[src/rtl/vga_pixel_fetch_if.sv]
`default_nettype none
// ============================================================================
//  Module      : vga_pixel_fetch_if
//  Description : Pipelined read-master bus between the pixel fetcher and memory.
//  Revision    : 1.0 - initial release
// ============================================================================
interface vga_pixel_fetch_if #(
    parameter int ADDR_W = 24
);
    logic [ADDR_W-1:0] mem_address;
    logic              mem_read;
    logic              mem_waitrequest;
    logic [31:0]       mem_readdata;
    logic              mem_readdatavalid;

    modport master (
        output mem_address, mem_read,
        input  mem_waitrequest, mem_readdata, mem_readdatavalid
    );

    modport slave (
        input  mem_address, mem_read,
        output mem_waitrequest, mem_readdata, mem_readdatavalid
    );
endinterface
`default_nettype wire

[src/rtl/vga_pixel_fetch.sv]
`default_nettype none
// ============================================================================
//  Module      : vga_pixel_fetch
//  Description : Streams a linear framebuffer into a show-ahead pixel FIFO
//                feeding the VGA timing driver; restarts on each vsync fall.
//  Revision    : 1.0 - initial release
// ============================================================================
module vga_pixel_fetch #(
    parameter int                H_ACT     = 640,
    parameter int                V_ACT     = 480,
    parameter int                FIFO_AW   = 6,
    parameter int                ADDR_W    = 24,
    parameter logic [ADDR_W-1:0] FB_BASE   = '0,
    parameter logic [29:0]       UFLOW_RGB = 30'h0
) (
    input  logic              clk27,
    input  logic              rst27,
    input  logic              vga_vs,
    input  logic              request,
    output logic [9:0]        r,
    output logic [9:0]        g,
    output logic [9:0]        b,
    vga_pixel_fetch_if.master mem,
    output logic              underflow,
    input  logic              underflow_clr
);
    localparam int c_DEPTH = 2**FIFO_AW;
    localparam int c_FRAME = H_ACT * V_ACT;
    localparam int c_IW    = $clog2(c_FRAME + 1);
    localparam int c_CW    = FIFO_AW + 1;
    localparam logic [c_IW-1:0] c_LAST    = c_IW'(c_FRAME - 1);
    localparam logic [c_CW:0]   c_DEPTH_W = (c_CW+1)'(c_DEPTH);

    typedef enum logic [1:0] {
        S_IDLE  = 2'd0,
        S_FETCH = 2'd1,
        S_DONE  = 2'd2
    } state_t;

    state_t              r_state;
    state_t              w_state_nxt;
    logic                r_vs_d;
    logic [ADDR_W-1:0]   r_addr;
    logic [c_IW-1:0]     r_issued;
    logic [c_CW-1:0]     r_outst;
    logic [c_CW-1:0]     r_discard;
    logic [c_CW-1:0]     r_count;
    logic [FIFO_AW-1:0]  r_wr_ptr;
    logic [FIFO_AW-1:0]  r_rd_ptr;
    logic [29:0]         r_fifo [c_DEPTH];
    logic                r_underflow;

    logic                w_vs_fall;
    logic                w_mem_read;
    logic                w_accept;
    logic                w_beat;
    logic                w_push;
    logic                w_pop;
    logic                w_empty;
    logic [c_CW:0]       w_inflight;
    logic [c_CW-1:0]     w_outst_nxt;
    logic                w_unused;

    assign w_vs_fall  = r_vs_d & ~vga_vs;
    assign w_empty    = (r_count == '0);
    assign w_accept   = w_mem_read & ~mem.mem_waitrequest;
    assign w_beat     = mem.mem_readdatavalid;
    assign w_push     = w_beat & (r_discard == '0);
    assign w_pop      = request & ~w_empty;
    // Words already in the FIFO plus words still in flight bound the issue window.
    assign w_inflight = {1'b0, r_count} + {1'b0, r_outst};
    assign w_unused   = &{1'b0, mem.mem_readdata[31:30]};

    always_ff @(posedge clk27) begin
        if (rst27) begin
            r_state <= S_IDLE;
        end else begin
            r_state <= w_state_nxt;
        end
    end

    always_comb begin
        w_state_nxt = r_state;
        w_mem_read  = 1'b0;
        case (r_state)
            S_IDLE, S_DONE: w_state_nxt = r_state;
            S_FETCH: begin
                w_mem_read = (w_inflight < c_DEPTH_W);
                if (w_mem_read && !mem.mem_waitrequest && (r_issued == c_LAST)) begin
                    w_state_nxt = S_DONE;
                end
            end
            default: w_state_nxt = S_IDLE;
        endcase
        if (w_vs_fall) begin
            w_state_nxt = S_FETCH;
        end
    end

    always_comb begin
        w_outst_nxt = r_outst;
        if (w_accept && !w_beat) begin
            w_outst_nxt = r_outst + c_CW'(1);
        end else if (!w_accept && w_beat) begin
            w_outst_nxt = r_outst - c_CW'(1);
        end
    end

    always_ff @(posedge clk27) begin
        if (rst27) begin
            r_vs_d      <= 1'b1;
            r_addr      <= FB_BASE;
            r_issued    <= '0;
            r_outst     <= '0;
            r_discard   <= '0;
            r_count     <= '0;
            r_wr_ptr    <= '0;
            r_rd_ptr    <= '0;
            r_underflow <= 1'b0;
        end else begin
            r_vs_d  <= vga_vs;
            r_outst <= w_outst_nxt;
            if (w_vs_fall) begin
                // Everything still in flight, including a read accepted this very
                // cycle, belongs to the old frame and must be dropped on return.
                r_addr    <= FB_BASE;
                r_issued  <= '0;
                r_count   <= '0;
                r_wr_ptr  <= '0;
                r_rd_ptr  <= '0;
                r_discard <= w_outst_nxt;
            end else begin
                if (w_accept) begin
                    r_addr   <= r_addr + ADDR_W'(1);
                    r_issued <= r_issued + c_IW'(1);
                end
                if (w_push) begin
                    r_wr_ptr <= r_wr_ptr + FIFO_AW'(1);
                end
                if (w_pop) begin
                    r_rd_ptr <= r_rd_ptr + FIFO_AW'(1);
                end
                if (w_push && !w_pop) begin
                    r_count <= r_count + c_CW'(1);
                end else if (!w_push && w_pop) begin
                    r_count <= r_count - c_CW'(1);
                end
                if (w_beat && (r_discard != '0)) begin
                    r_discard <= r_discard - c_CW'(1);
                end
            end
            if (request && w_empty) begin
                r_underflow <= 1'b1;
            end else if (underflow_clr) begin
                r_underflow <= 1'b0;
            end
        end
    end

    always_ff @(posedge clk27) begin
        if (w_push) begin
            r_fifo[r_wr_ptr] <= mem.mem_readdata[29:0];
        end
    end

    assign mem.mem_read    = w_mem_read;
    assign mem.mem_address = r_addr;
    assign {r, g, b}       = w_empty ? UFLOW_RGB : r_fifo[r_rd_ptr];
    assign underflow       = r_underflow;

endmodule
`default_nettype wire

[src/flat_wrapper.sv]
// flat-port wrapper written by rule: the top's interface ports become plain ports
module vga_pixel_fetch_flat 
#(
    parameter int                H_ACT     = 640,
    parameter int                V_ACT     = 480,
    parameter int                FIFO_AW   = 6,
    parameter int                ADDR_W    = 24,
    parameter logic [ADDR_W-1:0] FB_BASE   = '0,
    parameter logic [29:0]       UFLOW_RGB = 30'h0
)
  (clk27, rst27, vga_vs, request, r, g, b, underflow, underflow_clr, mem_mem_address, mem_mem_read, mem_mem_waitrequest, mem_mem_readdata, mem_mem_readdatavalid);
  vga_pixel_fetch_if #(.ADDR_W(ADDR_W)) mem_i ();
  input  logic clk27;
  input  logic rst27;
  input  logic vga_vs;
  input  logic request;
  output logic [9:0] r;
  output logic [9:0] g;
  output logic [9:0] b;
  output logic underflow;
  input  logic underflow_clr;
  output wire logic [$bits(mem_i.mem_address)-1:0] mem_mem_address;
  output wire logic [$bits(mem_i.mem_read)-1:0] mem_mem_read;
  input wire logic [$bits(mem_i.mem_waitrequest)-1:0] mem_mem_waitrequest;
  input wire logic [$bits(mem_i.mem_readdata)-1:0] mem_mem_readdata;
  input wire logic [$bits(mem_i.mem_readdatavalid)-1:0] mem_mem_readdatavalid;
  assign mem_mem_address = mem_i.mem_address;
  assign mem_mem_read = mem_i.mem_read;
  assign mem_i.mem_waitrequest = mem_mem_waitrequest;
  assign mem_i.mem_readdata = mem_mem_readdata;
  assign mem_i.mem_readdatavalid = mem_mem_readdatavalid;
  vga_pixel_fetch #(.H_ACT(H_ACT), .V_ACT(V_ACT), .FIFO_AW(FIFO_AW), .ADDR_W(ADDR_W), .FB_BASE(FB_BASE), .UFLOW_RGB(UFLOW_RGB)) u_core (.clk27(clk27), .rst27(rst27), .vga_vs(vga_vs), .request(request), .r(r), .g(g), .b(b), .mem(mem_i), .underflow(underflow), .underflow_clr(underflow_clr));
endmodule
[config.mk]
export PLATFORM = ihp-sg13g2
export DESIGN_NAME = vga_pixel_fetch_flat
export DESIGN_NICKNAME = d
export VERILOG_FILES = /design/src/rtl/vga_pixel_fetch_if.sv /design/src/rtl/vga_pixel_fetch.sv /design/src/flat_wrapper.sv
export SDC_FILE = /design/constraint.sdc
export NUM_CORES = 2
export LEC_CHECK = 0
export BUFFER_PORTS_ARGS = -buffer_cell sg13g2_buf_2
export CAP_MARGIN = 10
export CORE_UTILIZATION = 56
export CTS_BUF_LIST = sg13g2_buf_16
export DETAILED_ROUTE_END_ITERATION = 8
export PLACE_DENSITY = 0.76
export SYNTH_ARGS = -nofsm -noshare
export SYNTH_HDL_FRONTEND = slang
export SYNTH_SLANG_ARGS = --single-unit
[constraint.sdc]
create_clock -name clk27 -period 1.6 [get_ports clk27]
set_clock_uncertainty 0.2 [all_clocks]
set_input_delay 0.16 -clock clk27 [delete_from_list [all_inputs] [get_ports clk27]]
set_output_delay 0.16 -clock clk27 [all_outputs]
set_load 0.01 [all_outputs]
### Yosys cells after proc, flatten, opt, wreduce, memory -nomap -nowiden

Memories as Yosys holds them, arrays and structs flattened. A register that Yosys moved wholly into a read port is not among the register bits.
Cells that the tools add are included.

| word-level totals | value |
|---|---|
| bits in registers | 80 |
| bits in latches | 0 |
| memory bits (writable) | 1,920 |
| bits in read-only memories | 0 |
| bits of input ports | 39 |
| memories | 1 |

| cells by class | value |
|---|---|
| $add $sub $neg | 10 |
| multiply operators | 0 |
| divide/modulo/power cells | 0 |
| order comparisons | 1 |
| equality and inequality tests | 6 |
| shifts and indexed selects | 0 |
| muxes and demuxes | 17 |
| bitwise gates (word level) | 8 |
| reductions and logical operators | 24 |

Memory list:

| name | depth | width | rd ports | clocked after memory_dff | write ports | line | source |
|---|---|---|---|---|---|---|---|
| u_core.r_fifo | 64 | 30 | 1 | 1 | 1 | vga_pixel_fetch.sv:50 | `logic [29:0] r_fifo [c_DEPTH];` |

Operators with widths:

| cell | count |
|---|---|
| $mux W7 | 6 |
| $mux W30 | 1 |
| $add A24 B1 Y24 const B | 1 |
| $sub A7 B1 Y7 const B | 3 |
| $add A19 B1 Y19 const B | 1 |
| $eq A19 B19 Y1 const B | 1 |
| $add A7 B1 Y7 const B | 2 |
| $logic_not A7 Y1 | 2 |
| $add A6 B1 Y6 const B | 2 |
| $mux W6 | 2 |
| $add A7 B7 Y8 | 1 |
| $logic_and A1 B1 Y1 | 8 |
| $lt A8 B7 Y1 const B | 1 |
| $reduce_bool A7 Y1 | 1 |
| $mux W1 | 6 |
| $reduce_bool A2 Y1 | 3 |
| $logic_not A1 Y1 | 5 |
| $and A1 B1 Y1 | 4 |
| $ne A2 B1 Y1 const B | 2 |
| $not A1 Y1 | 4 |
| $pmux W2 S2 | 1 |
| $reduce_and A2 Y1 | 2 |
| $reduce_or A2 Y1 | 2 |
| $ne A3 B1 Y1 const B | 1 |
| other kinds (4) | 4 |

### Longest topological paths before layout

| logic depth | value |
|---|---|
| depth in word-level cells | 9 |
| depth in mapped cells | 12 |
| depth with buffers taken out | 7 |

### Least setup slack after synthesis

No wires, ideal clock.

| path | value |
|---|---|
| path kind | flip-flop to output port |
| from | reg with a tool-made name |
| to | out b[8] |
| data arrival time | 1.320 ns |
| data required time | 1.240 ns |
| path slack | -0.080 ns |
| stages on the path, launching flop included | 9 |
| path buffers | 4 |
| cell sequence | dfrbpq_1 -> buf_4 -> buf_4 -> buf_4 -> buf_4 -> mux4_1 -> mux4_1 -> a22oi_1 -> o21ai_1 |

RTL lines:

| what | line | source |
|---|---|---|
| end, declared | flat_wrapper.sv:19 | `output logic [9:0] b;` |

==> metrics.cfg <==
[placement]
pre_cts_ws_ns=-0.606
dpl.hpwl_um=277000
gp_congestion=0.473
io_buffers=92

[timing]
finalCritPeriodShare=1.58
period_minus_slack_ns=2.53
slew_violations=0
fmax_mhz=394
setup_tns_ns=-637.40
setup_viol=1999
final_hold_viol_count=0
rsz0062_at_grt=true
maxSlewHeadroom=0.832
setup_slack_ns=-0.935
drv_fanout=1
worst_pin_slew_ns=0.420

[floorplanning]
die_h_um=590
rows=146
die_w_um=590
io-pin-count=95
taps=0
core-area_mm2=0.306
dieArea_mm2=0.348
start_util=0.564

[critical_path]
path_class=flop to output pin
cp-end-kind=output pin
r2r_slack_ns=-0.55
crit_required_ns=1.24
crit_arrival_ns=2.17
cp-start-kind=flop
worstPathMaxFanout=8

[clock_network]
htree_num_levels=6
clock-sinks=2006
clockBufferDepth=4
cts_root_buf=buf_16
worstSkewPairLatency_ns=0.46
cts_tree=done
cts_buffers=332
path_clk_slew_ns=0.03

[grt]
grtUsageTotal=0.138
grt_pass1_wl_um=545000
grt_pass1_vias=62300
grt_max_degree=17
overflow=0
antenna_found_initial=2

[detailed_routing]
dr.first_iter.drc_count=3989
firstDrtPassIters=7
viasPerCell=6.41
drt-total-wl_um=393000
drc=0
avgRoutedWirePerCell_um=42.2
vias=59700
detail-route-antenna-nets=0

[power]
power_density_mw_per_mm2=576
leakage_nw=7430
irDropWorstVdd_uv=16500
power_mw=129

[cells_and_area]
final_core_utilization=0.729
diodes=0
nNetsFinal=9348
drive_gt1_frac=0.161
fill_cells=10800
areaGrowthSynthToFinish_pct=29.2

[synthesis]
yosysUniqueCellTypes=39
synth_top_cell_by_area=dfrbpq_1
yosysSeqAreaShare=0.570
yosys_warnings=1
synth_top_area_share=0.570
synth.most_common_cell=dfrbpq_1
synth_commonest_cells=dfrbpq_1, mux2_1, mux4_1
ys.flop_type=dfrbpq_1
syn_inst=5992
avgSynthCellArea_um2=28.8
syn_area_mm2=0.173
synth_area_leaders=dfrbpq_1, mux2_1, mux4_1, buf_8, buf_1
ys_seq_elements=2006

[outcome]
status=finished with violations
violations=fanout limit, setup timing

[min_path]
hold_path.class=flop to flop

[flow_run]
max_cap_violations=0

-- state kept, by name, indices dropped and copies added (netlist names), named ones only --
register	flops
u_core.underflow	1
u_core.r_discard	7
u_core.r_count	7
u_core.r_state	2
u_core.mem.mem_address	24
u_core.r_wr_ptr	6
u_core.r_fifo	1920
u_core.r_issued	19
u_core.r_outst	7
u_core.r_vs_d	1
u_core.r_rd_ptr	6
-- area by class of cell --
| cell class | count | area, um2 | share of cell area |
|---|---|---|---|
| clock buffer | 337 | 15300 | 0.0686 |
| tie | 2006 | 14600 | 0.0653 |
| multi-input combinational | 3203 | 64100 | 0.287 |
| inverter | 17 | 102 | 0.000456 |
| timing repair buffer | 1743 | 30600 | 0.137 |
| sequential | 2006 | 98300 | 0.441 |
| clock inverter | 1 | 7.26 | 0.0000325 |
-- worst paths after layout --
check,cells after the start,startpoint,to
max,11,flop,g[1]
min,1,u_core.r_fifo[44][3],u_core.r_fifo[44][3]
max reg2reg,14,u_core.r_discard[6],u_core.r_fifo[30][19]
min reg2reg,1,u_core.r_fifo[44][3],u_core.r_fifo[44][3]
-- where the power goes --
part           internal, mW  switching [mW]
registers              69.2           0.386
clock network          30.7            15.7
logic                  5.86            6.72
total                   106            22.8
-- layer usage --
layer	up-vias	routed length, um	share of wire	GRT usage
Metal1	28900	-	-	-
Metal2	28900	202000	0.51	0.332
Metal3	1926	169000	0.43	0.220
Metal4	30	22400	0.057	0.0116
Metal5	-	301	0.00077	0
-- critical path: stages (launching register included) --
cell and delay [ns]:
dfrbpq_2 0.23, buf_2 0.12, buf_8 0.08, buf_16 0.09, buf_16 0.09, buf_2 0.10, mux4_1 0.28, mux4_1 0.32
a22oi_1 0.13, o21ai_1 0.09, buf_2 0.10, buf_2 0.08
-- timing repair --
item / CTS / global route
setup endpoints to repair: 2000 / 2021
pin swaps: 83 / 66
hold endpoints to repair: 1541 / 3
setup buffers: 141 / 89
gates resized for setup: 513 / 171
hold buffers: 48 / 1
cloned: 0 / 0
-- logic make-up (layout without fill, tap and decap cells) --
family                    Yosys count  after routing  share of synthesized area
muxes                            2522           2522                      0.331
DFF                              2006           2006                      0.570
other                               1           2006                  0.0000421
and+or+nand+nor                   439            439                     0.0223
xor gates and xnor gates           69             69                    0.00580
buffers and inverters             782           2098                     0.0608
AOI/OAI and AO/OA                 173            173                     0.0105
-- per-stage QoR --
| stage | cell area [um2] | std cells | hold WS (ns) |
|---|---|---|---|
| global placement | 198000 | 8721 | 0.0993 |
| floorplan | 187000 | 7997 | 0.0688 |
| finish | 223000 | 9313 | 0.114 |
| detailed placement | 198000 | 8724 | 0.109 |
| global route | 223000 | 9313 | 0.0157 |
| CTS | 221000 | 9247 | 0.0000671 |
-- cells in the final DEF, fill, tap and decap left out, drive strengths merged, types with 24 or more instances in the layout --
master,Yosys,layout
a22oi,39,39
a21oi,53,53
nand4,24,24
nor2b,24,24
nand3,34,34
and2,31,31
dlygate4sd3,0,49
xnor2,25,25
o21ai,53,53
a221oi,24,24
nand2b,35,35
dfrbpq,2006,2006
nand2,55,55
tiehi,1,2006
xor2,44,44
mux2,1953,1953
mux4,569,569
buf,765,2031
nor2,177,177
No activity file was read; power rests on OpenSTA's default activity.
